===== src/rtl/score_tracker.sv =====
// Per-song score accumulator with combo multiplier.
// Feeds score, latched level and display mode to the high-score stage.
module score_tracker #(
  parameter int unsigned PTS_PERFECT = 10,
  parameter int unsigned PTS_GREAT   = 5,
  parameter int unsigned PTS_GOOD    = 2,
  parameter int unsigned COMBO_X2    = 10,
  parameter int unsigned COMBO_X3    = 30
) (
  input  logic        clk,
  input  logic        rst,
  input  logic        start,
  input  logic [1:0]  level_sel,
  input  logic        hit_valid,
  input  logic [1:0]  hit_grade,
  input  logic        game_over,
  output logic [15:0] score,
  output logic [1:0]  level,
  output logic        hs_mode,
  output logic [7:0]  combo,
  output logic [7:0]  max_combo,
  output logic        done
);

  localparam logic [7:0] BasePerf  = 8'(PTS_PERFECT);
  localparam logic [7:0] BaseGreat = 8'(PTS_GREAT);
  localparam logic [7:0] BaseGood  = 8'(PTS_GOOD);
  localparam logic [7:0] ComboX2   = 8'(COMBO_X2);
  localparam logic [7:0] ComboX3   = 8'(COMBO_X3);

  typedef enum logic [1:0] {
    IDLE,
    PLAY,
    DONE
  } state_e;

  state_e      state_q;
  logic [15:0] score_q;
  logic [1:0]  level_q;
  logic        hs_mode_q;
  logic [7:0]  combo_q;
  logic [7:0]  max_q;
  logic        done_q;

  logic [7:0]  base_d;
  logic [1:0]  mult_d;
  logic [9:0]  gain_d;
  logic [17:0] sum_d;
  logic [15:0] score_d;
  logic [7:0]  combo_d;
  logic [7:0]  max_d;
  logic        miss_d;
  logic        lvl_ok;

  assign lvl_ok = (level_sel != 2'b00);
  assign miss_d = (hit_grade == 2'b00);

  always_comb begin
    base_d = 8'd0;
    unique case (hit_grade)
      2'b11:   base_d = BasePerf;
      2'b10:   base_d = BaseGreat;
      2'b01:   base_d = BaseGood;
      default: base_d = 8'd0;
    endcase
    // Multiplier comes from the combo before this hit is counted.
    mult_d = 2'd3;
    if (combo_q < ComboX2) begin
      mult_d = 2'd1;
    end else if (combo_q < ComboX3) begin
      mult_d = 2'd2;
    end
    gain_d  = {2'b00, base_d} * {8'd0, mult_d};
    sum_d   = {2'b00, score_q} + {8'd0, gain_d};
    score_d = (sum_d[17:16] != 2'b00) ? 16'hFFFF : sum_d[15:0];
    combo_d = (combo_q == 8'hFF) ? 8'hFF : combo_q + 8'd1;
    max_d   = (combo_d > max_q) ? combo_d : max_q;
  end

  always_ff @(posedge clk) begin
    if (rst) begin
      state_q   <= IDLE;
      score_q   <= 16'd0;
      level_q   <= 2'd0;
      hs_mode_q <= 1'b1;
      combo_q   <= 8'd0;
      max_q     <= 8'd0;
      done_q    <= 1'b0;
    end else begin
      done_q <= 1'b0;
      unique case (state_q)
        IDLE: begin
          if (start && lvl_ok) begin
            state_q   <= PLAY;
            level_q   <= level_sel;
            score_q   <= 16'd0;
            combo_q   <= 8'd0;
            max_q     <= 8'd0;
            hs_mode_q <= 1'b0;
          end
        end
        PLAY: begin
          if (hit_valid) begin
            if (miss_d) begin
              combo_q <= 8'd0;
            end else begin
              score_q <= score_d;
              combo_q <= combo_d;
              max_q   <= max_d;
            end
          end
          if (game_over) begin
            state_q <= DONE;
            done_q  <= 1'b1;
          end
        end
        DONE: begin
          if (start && lvl_ok) begin
            state_q   <= PLAY;
            level_q   <= level_sel;
            score_q   <= 16'd0;
            combo_q   <= 8'd0;
            max_q     <= 8'd0;
            hs_mode_q <= 1'b0;
          end else if (start) begin
            state_q   <= IDLE;
            hs_mode_q <= 1'b1;
          end
        end
        default: state_q <= IDLE;
      endcase
    end
  end

  assign score     = score_q;
  assign level     = level_q;
  assign hs_mode   = hs_mode_q;
  assign combo     = combo_q;
  assign max_combo = max_q;
  assign done      = done_q;

endmodule


===== config.mk =====
export PLATFORM = asap7
export DESIGN_NAME = score_tracker
export DESIGN_NICKNAME = d
export VERILOG_FILES = /design/src/rtl/score_tracker.sv
export SDC_FILE = /design/constraint.sdc
export NUM_CORES = 1
export LEC_CHECK = 0
export BUFFER_PORTS_ARGS = -buffer_cell BUFx4_ASAP7_75t_R
export CORE_ASPECT_RATIO = 2
export CORE_MARGIN = 2.5
export CORE_UTILIZATION = 55
export CORNER = BC
export CTS_CLUSTER_SIZE = 16
export DETAILED_ROUTE_END_ITERATION = 7
export PLACE_DENSITY = 0.78
export SLEW_MARGIN = 20
export SYNTH_ARGS = -nofsm -noshare
export SYNTH_HDL_FRONTEND = slang
export SYNTH_SLANG_ARGS = --single-unit

===== constraint.sdc =====
# times in ps, capacitances in fF
create_clock -name clk -period 890 [get_ports clk]
set_clock_uncertainty 5 [all_clocks]
set_input_delay 44.5 -clock clk [delete_from_list [all_inputs] [get_ports clk]]
set_output_delay 44.5 -clock clk [all_outputs]
set_load 0.5 [all_outputs]

==> metrics, run 1 <==
placed instance count 458; first-pass GRT wire length 1500 um; net count after synthesis 358; VDD IR max 0.987 mV; Setup CP Type reg -> reg; Port-buffer cells 44; switching power 0.0362 mW; # resized after CTS 0; Synth area leader DFFHQNx1; CP bufs+invs 0; Pwr Density 3150 nW/um^2; Die H between 15 and 20 um; routed vias 3207; crit path DAT 382 ps; largest cells by area after synthesis DFFHQNx1, AO21x1, OA21x2; max-slew violations 0; largest family of logic cells by synthesized area compound AO/OA/AOI/OAI gates; final worst slack 545 ps; number of max-cap violations 0; remaining global-route overflow 0; starting density of the core between 50% and 60%; Compound-Gate Fraction of Synth Area 32.6%; TritonCTS buffer count 5; setup slack, reg-to-reg 545 ps; synthesized area per cell 0.118 sq um; yosys warns 1; clock root buffer BUFx4; pre-CTS setup slack 543 ps; hold buffers post-CTS 0; Min-Delay Path Class in -> reg; DRT iter0 DRCs 70; Crit-path slowest cell DFFHQNx1; Final setup viols 0; Die W 11.1 um; Seq/Total Area, Yosys a little over a quarter; DP HPWL 779 um; htree depth 2; GRT Total Usage about 6.0%; Pleak 31.8 nW; Via density 6.88; CTS sink count 38; CTS tree built; Core Footprint ~70 sq um; ys async rst share 0%; Layout Cells excl Fill about 470; largest net degree at the start of global routing 30; Tcrit/Tclk final 38.8%; xor and xnor area share after synthesis under 10%; RSZ-0062 raised after global routing no; post-synth top area share 27.0%; worst-case hold slack 10.5 ps; routability congestion estimate 0.584; 1st-pass router iterations 4; post-synthesis adder-cell area fraction less than 1%; Gate power share 13.6%; Wirelength per Cell ~2.1 um; Slew HR 54.8%; most common cell after layout, fill and taps aside BUFx4; final WL between 900 and 1000 um; crit-path cells AO21x2 -> AO221x2 -> AO32x1 -> NOR2x1 -> FAx1 -> OR3x1 -> AOI22x1 -> AOI211x1 -> OA21x2 -> AND5x1 -> OR3x2; crit start category flip-flop; io pins 45; Cell Int Power 0.112 mW; # fillers 444; fin crit period 345 ps; delay-heaviest family, CP compound AO/OA/AOI/OAI gates; synth unique cells 42; share of post-route cells with drive strength above 1 35.7%; Clock Latency Late Sink roughly 43 ps; sw frac approximately 24%; most frequent cells in the layout BUFx4, INVx1, AO21x1, DFFHQNx1, OA21x2; Yosys reg bits 38; Pwr Total 0.149 mW; DP Area 45.9 sq um; critical path required time 927 ps; setup tns final 0 ps; Simple-Gate Fraction of Synth Area about a quarter; final antenna-violating net count 0; Cells after Synth around 350; status completed; final core utilization ~66%; antenna diode count 0; clock share of power 42.0%; row count 44; Nets just under 400; Slew @ Worst Pin 145 ps; DRC 0; Hold Fails Final Rpt 0; vias in the first global route approximately 3100; fraction of power consumed by sequential logic 44.4%; Design Area, Final 47.2 sq um; Worst-path clk slew 18 ps; Worst Path Max Fanout 12; CTS Buffer Depth 2; DIE AREA 191 sq um; Crit. End Element flip-flop; Area Overhead vs Synth 15.0%; Post-synth top flop DFFHQNx1; postcts setup bufs 0; f_max about 2900 MHz; Post-Syn Area between 40 and 50 sq um; biggest cell delay along the critical path about 67 ps
-- worst reg2reg max path, delay by kind of cell, from the launching register on --
family                   cells  stage delay [ps]
AND/OR/NAND/NOR              4               83
adder cells (fa/ha/maj)      1               26
flip-flops                   1               67
AO/OA/AOI/OAI                6              165
-- metal layers --
layer  wire length, um  GRT usage, %  vias to the layer above  share of wire, %
M4                  72          2.34                       37               7.5
M3                 578          15.2                      153                60
M5                  37          1.98                        0               3.9
M7                   0             0                        -                 0
M6                   0             0                        0                 0
M2                 271          9.12                     1734                28
M1                   -             -                     1283                 -
-- sequential cells by signal, indices dropped and copies added (netlist names) --
name       count
score         16
done           1
max_combo      8
combo          8
level          2
state_q        2
hs_mode        1
-- final timing paths --
kind / start / end / cells past startpoint
min: rst / state_q[1] / 2
max: combo[1] / score[13] / 11
min reg2reg: score[15] / score[15] / 1
max reg2reg: combo[1] / score[13] / 11
-- cell usage after synthesis, types with 2 or more instances --
library cell  count
OAI22x1           2
AOI21x1           6
AO211x2           2
OR3x1            11
OAI21x1           9
AND4x2            5
AO21x1           38
OR5x1             2
INVx1            45
BUFx2            12
AND3x1           20
NOR2x1           19
BUFx6f            7
AND2x2           18
OR3x2             2
AND5x1            2
OA211x2          10
XNOR2x2           7
DFFHQNx1         38
BUFx3             2
OA21x2           25
AO22x1            2
NAND2x1          17
AOI221x1          4
OR4x1             6
AOI211x1          4
OR2x2             6
AO32x1           11
AND4x1            3
-- final cells by class --
class	instances	area [sq um]	area share [%]
Multi-Input combinational cell	243	25.7	54.6
Sequential cell	38	11.1	23.5
Timing Repair Buffer	44	4.49	9.52
Tap cell	88	2.57	5.44
Inverter	45	1.97	4.17
Clock buffer	8	1.30	2.75
-- power by group through the flow --
stage | logic [mW] | clock network (mW) | registers (mW)
after global routing | 0.0209 | 0.0642 | 0.0660
after floorplan | 0.0169 | 0 | 0.0681
after global placement | 0.0199 | 0 | 0.0684
final | 0.0202 | 0.0624 | 0.0660
after detailed placement | 0.0201 | 0 | 0.0684
after CTS | 0.0201 | 0.0624 | 0.0660
-- logic make-up after synthesis --
kind of cell | Yosys count
AOI/OAI and AO/OA | 118
xor gates and xnor gates | 9
adders and majority gates | 2
buffers and inverters | 67
DFF | 38
and+or+nand+nor | 114
(Power assumes the default switching activity.)
==> run 2, diff against run 1 <==
- clock period: 890 -> 330 ps (I/O delays scaled with it)
==> run 2 against run 1 <==
Die area unchanged. Maximum frequency increased by 8.8%. Sequential share of layout area decreased by 0.72 points. Design area increased by 3.2%. Largest power group unchanged.
==> metrics, run 2 (synthesis results as in run 1) <==
Wirelength per Cell 2.05 um (-0.22%); Hold Path Origin start; Pwr Total 0.377 mW (+150%); crit path DAT 355 ps (-28 ps); # fillers 409 (-7.9%); starting density of the core 57.0% (unchanged); FF-to-FF End score[13]; crit start category flip-flop; antenna diode count 0 (unchanged); # resized after CTS 0 (unchanged); Slew HR 77.7% (+23 points); first-pass GRT wire length 1580 um (+5.1%); number of max-cap violations 0 (unchanged); setup slack, reg-to-reg 13 ps (-532 ps); Crit. End Element flip-flop; Setup CP Type reg -> reg; most frequent cells in the layout BUFx4, INVx1, AO21x1, DFFHQNx1, OA21x2; f_max 3150 MHz (+8.8%); row count 44 (unchanged); Die H 17.2 um (unchanged); DIE AREA 191 sq um (unchanged); DP Area 47.1 sq um (+2.7%); GRT Total Usage 6.37% (+0.34 points); Min-Delay Path Class in -> reg; Worst Path Max Fanout 7 (-5); Design Area, Final 48.6 sq um (+3.2%); DP HPWL 815 um (+4.6%); M3 WL 605 um (+4.7%); RR Startpoint combo[1]; fin crit period 317 ps (-27.9 ps); htree depth 2 (unchanged); CTS tree built; Nets 409 (+5.7%); share of post-route cells with drive strength above 1 39.1% (+3.4 points); CTS sink count 38 (unchanged); largest net degree at the start of global routing 29 (-3.3%); final core utilization 67.7% (+2.1 points); DRC 0 (unchanged); Final setup viols 0 (unchanged); routed vias 3352 (+4.5%); 1st-pass router iterations 2 (-2); Area Overhead vs Synth 18.7%; Slew @ Worst Pin 71.4 ps (-73.2 ps); M2 WL 273 um (+0.74%); hold buffers post-CTS 7 (+7); final antenna-violating net count 0 (unchanged); Port-buffer cells 44 (unchanged); r2r worst-path depth 11 (unchanged); critical path required time 367 ps (-560 ps); Pleak 33.6 nW (+5.8%); max reg flops 16 (unchanged); TritonCTS buffer count 5 (unchanged); Worst-path clk slew 18 ps (about the same); io pins 45 (unchanged); Core Footprint 71.9 sq um (unchanged); Hold Fails Final Rpt 0 (unchanged); Clock Latency Late Sink 42 ps (about the same); Pwr Density 7750 nW/um^2 (+150%); clock root buffer BUFx4; Worst Hold Endpoint level[1]; remaining global-route overflow 0 (unchanged); most common cell after layout, fill and taps aside BUFx4; max-slew violations 0 (unchanged); CTS Buffer Depth 2 (unchanged); setup tns final 0 ps (unchanged); final WL 1000 um (+4.3%); Via density 6.88 (about the same); status completed; VDD IR max 2.59 mV (+160%); postcts setup bufs 0 (unchanged); WL M4 73 um (+1.4%); Die W 11.1 um (unchanged); vias in the first global route 3297 (+5.4%); Tcrit/Tclk final 96.1% (+57 points); DRT iter0 DRCs 110 (+57%); routability congestion estimate 0.562 (-3.8%); RSZ-0062 raised after global routing no; Layout Cells excl Fill 487 (+4.5%); placed instance count 472 (+3.1%); hold depth 3 (+1)
[run 2: cell types whose count changed in the layout (fill, tap and decap cells not counted), sizes merged]
cell  change
BUF      +21
[run 2: critical path, stage by stage, from the launching register on]
cell and delay, ps:
DFFHQNx1 47, AO21x2 30, AO221x2 35, AO32x1 32
NOR2x1 15, FAx1 26, OR3x1 27, AOI22x1 15
AOI211x1 20, OA21x2 25, AND5x1 18, OR3x2 23
[run 2: per-stage QoR]
step / hold slack [ps] / setup WS [ps]
global route: 2.05 / 4.11
global placement: 29.2 / 17.7
detailed placement: 29.1 / 10.5
CTS: 1.14 / 14.3
floorplan: 11.0 / 18.9
finish: 3.43 / 12.9
[run 2: final cells by class]
| cell class | instances | area, sq um | area share [%] |
|---|---|---|---|
| inverters | 45 | 1.97 | 4.05 |
| clock buffers | 7 | 0.977 | 2.01 |
| repair buffers | 66 | 6.30 | 12.9 |
| well taps | 88 | 2.57 | 5.28 |
| flip-flops and latches | 38 | 11.1 | 22.8 |
| multi-input cells | 243 | 25.7 | 52.9 |
[run 2: report_power, final]
group          switching, mW  total [mW]  leakage [nW]  internal [mW]
clock network         0.0625       0.140         0.837         0.0771
registers            0.00168       0.178          6.23          0.176
logic                 0.0331      0.0595          26.6         0.0264
[run 2: worst max path at each step]
stage | start | to | slack (ps) | cells past startpoint
after floorplan | combo[3] | score[13] | 19 | 12
after global placement | combo[1] | score[13] | 18 | 11
after detailed placement | combo[1] | score[13] | 11 | 11
after CTS | combo[1] | score[13] | 14 | 11
after global routing | combo[1] | score[13] | 4 | 11
final | combo[1] | score[13] | 13 | 11
[run 2: layer usage]
metal  global-route usage [%]  vias up  part of all wire (%)
M7                          0        -                     0
M6                          0        0                     0
M5                       2.36        0                   4.7
M4                       2.49       39                   7.3
M3                       16.1      152                    61
M2                       9.23     1836                    27
M1                          -     1325                     -
==> run 3, diff against run 2 <==
- TNS_END_PERCENT: unset -> 10
- clock period: 330 -> 303 ps (I/O delays scaled with it)
==> run 3 against run 2 <==
Maximum frequency is 6.8% higher. Non-clock buffer count grew 21. Combinational power increased by 14%. Worst hold slack got worse by 0.26 ps. Sequential cell count unchanged. Sequential power rose by 8%. Core utilization grew 2.5 points.
==> metrics, run 3 (synthesis results as in run 1) <==
status completed; CTS tree built; switching power 0.110 mW (+13%); remaining global-route overflow 0 (unchanged); Cell Int Power 0.273 mW (-2.2%); htree depth 2 (unchanged); Worst-path clk slew 19 ps (+2 ps); most common cell after layout, fill and taps aside BUFx4; Nets 430 (+5.1%); fin crit period 297 ps (-20.1 ps); DRC 0 (unchanged); DIE AREA 191 sq um (unchanged); Pleak 36.4 nW (+8.1%); Slew @ Worst Pin 70.0 ps (-1.38 ps); antenna diode count 0 (unchanged); routability congestion estimate 0.564 (+0.36%); number of max-cap violations 0 (unchanged); routed vias 3467 (+3.4%); fraction of power consumed by sequential logic 50.4% (+3.2 points); worst-case hold slack 3.17 ps (-0.262 ps); setup tns final 0 ps (unchanged); final antenna-violating net count 0 (unchanged); Area Overhead vs Synth 23.1%; first-pass GRT wire length 1570 um (-0.70%); clock share of power 31.9% (-5.2 points); critical path required time 340 ps (-27 ps); Setup CP Type reg -> reg; f_max 3370 MHz (+6.8%); Final setup viols 0 (unchanged); Slew HR 78.1% (+0.43 points); row count 44 (unchanged); CTS Buffer Depth 2 (unchanged); most frequent cells in the layout BUFx4, INVx1, AO21x1; DRT iter0 DRCs 72 (-35%); sw frac 28.7% (+2.9 points); Pwr Density 7600 nW/um^2 (-1.8%); Crit. End Element flip-flop; max-slew violations 0 (unchanged); WL M4 76 um (+4.1%); DP Area 48.0 sq um (+1.9%); clock root buffer BUFx4; io pins 45 (unchanged); Tcrit/Tclk final 98.0% (+1.9 points); DP HPWL 794 um (-2.6%); Wirelength per Cell 1.95 um (-4.8%); VDD IR max 2.29 mV (-12%); Layout Cells excl Fill 509 (+4.5%); Die W 11.1 um (unchanged); final WL 995 um (-0.50%); Gate power share 17.7% (+1.9 points); starting density of the core 57.0% (unchanged); Hold Fails Final Rpt 0 (unchanged); Min-Delay Path Class in -> reg; 1st-pass router iterations 4 (+2); vias in the first global route 3327 (+0.91%); Core Footprint 71.9 sq um (unchanged); Clock Latency Late Sink 44 ps (about the same); share of post-route cells with drive strength above 1 43.0% (+3.9 points); Port-buffer cells 44 (unchanged); Worst Path Max Fanout 7 (unchanged); Pwr Total 0.384 mW (+1.8%); Die H 17.2 um (unchanged); max reg flops 16 (unchanged); Design Area, Final 50.4 sq um (+3.7%); placed instance count 482 (+2.1%); CTS sink count 38 (unchanged); final core utilization 70.2% (+2.5 points); # fillers 420 (+2.7%); crit start category flip-flop; M2 WL 272 um (-0.37%); final worst slack 5.98 ps (-6.91 ps); TritonCTS buffer count 5 (unchanged); M3 WL 599 um (-0.99%); GRT Total Usage 6.30% (-0.075 points); largest net degree at the start of global routing 29 (unchanged); crit path DAT 334 ps (-20 ps); pre-CTS setup slack -3.38 ps (-13.9 ps); Via density 6.81 (-1.0%)
[run 3: final cells by class]
type / instances / area (sq um) / share of cell area, %
Inverter: 45 / 1.97 / 3.90
Sequential cell: 38 / 11.1 / 22.0
Multi-Input combinational cell: 243 / 25.8 / 51.2
Clock inverter: 2 / 0.146 / 0.289
Timing Repair Buffer: 87 / 8.22 / 16.3
Tap cell: 88 / 2.57 / 5.09
Clock buffer: 6 / 0.627 / 1.24
[run 3: power by group through the flow]
stage	registers [mW]	clock network, mW	logic (mW)
2_1_floorplan	0.200	0	0.0494
5_1_grt	0.193	0.129	0.0707
4_1_cts	0.193	0.123	0.0658
6_report	0.193	0.122	0.0680
3_5_place_dp	0.201	0	0.0630
3_3_place_gp	0.201	0	0.0628
[run 3: routing by layer]
layer  share of wire [%]  vias to the layer above  track usage (%)
M3                    60                      165             15.7
M6                     0                        0                0
M4                   7.6                       40             2.66
M1                     -                     1369                -
M7                     0                        -                0
M2                    27                     1893             9.14
M5                   4.6                        0             2.40
[run 3: worst paths after layout]
| check | startpoint | to | slack (ps) | cells past startpoint |
|---|---|---|---|---|
| worst max-delay path | combo[1] | score[7] | 6 | 11 |
| worst min-delay path | level_sel[1] | max_combo[7] | 3 | 4 |
| worst max register to register | combo[1] | score[7] | 6 | 11 |
| worst min register to register | score[15] | score[15] | 36 | 1 |
[run 3: critical path: stages, from the launching register on]
cell and delay [ps]:
DFFHQNx1 47, AO21x2 25, AO221x2 29, AO32x1 27
BUFx3 16, AO211x2 16, AND4x2 30, OA211x2 34
BUFx6f 18, OAI21x1 6, AO32x1 23, AO21x1 16
[run 3: repair_timing]
action	in CTS	in global routing
hold buffers	9	1
resized for setup	0	5
endpoints found under the setup margin	0	4
setup buffers	0	9
endpoints found under the hold margin	8	1
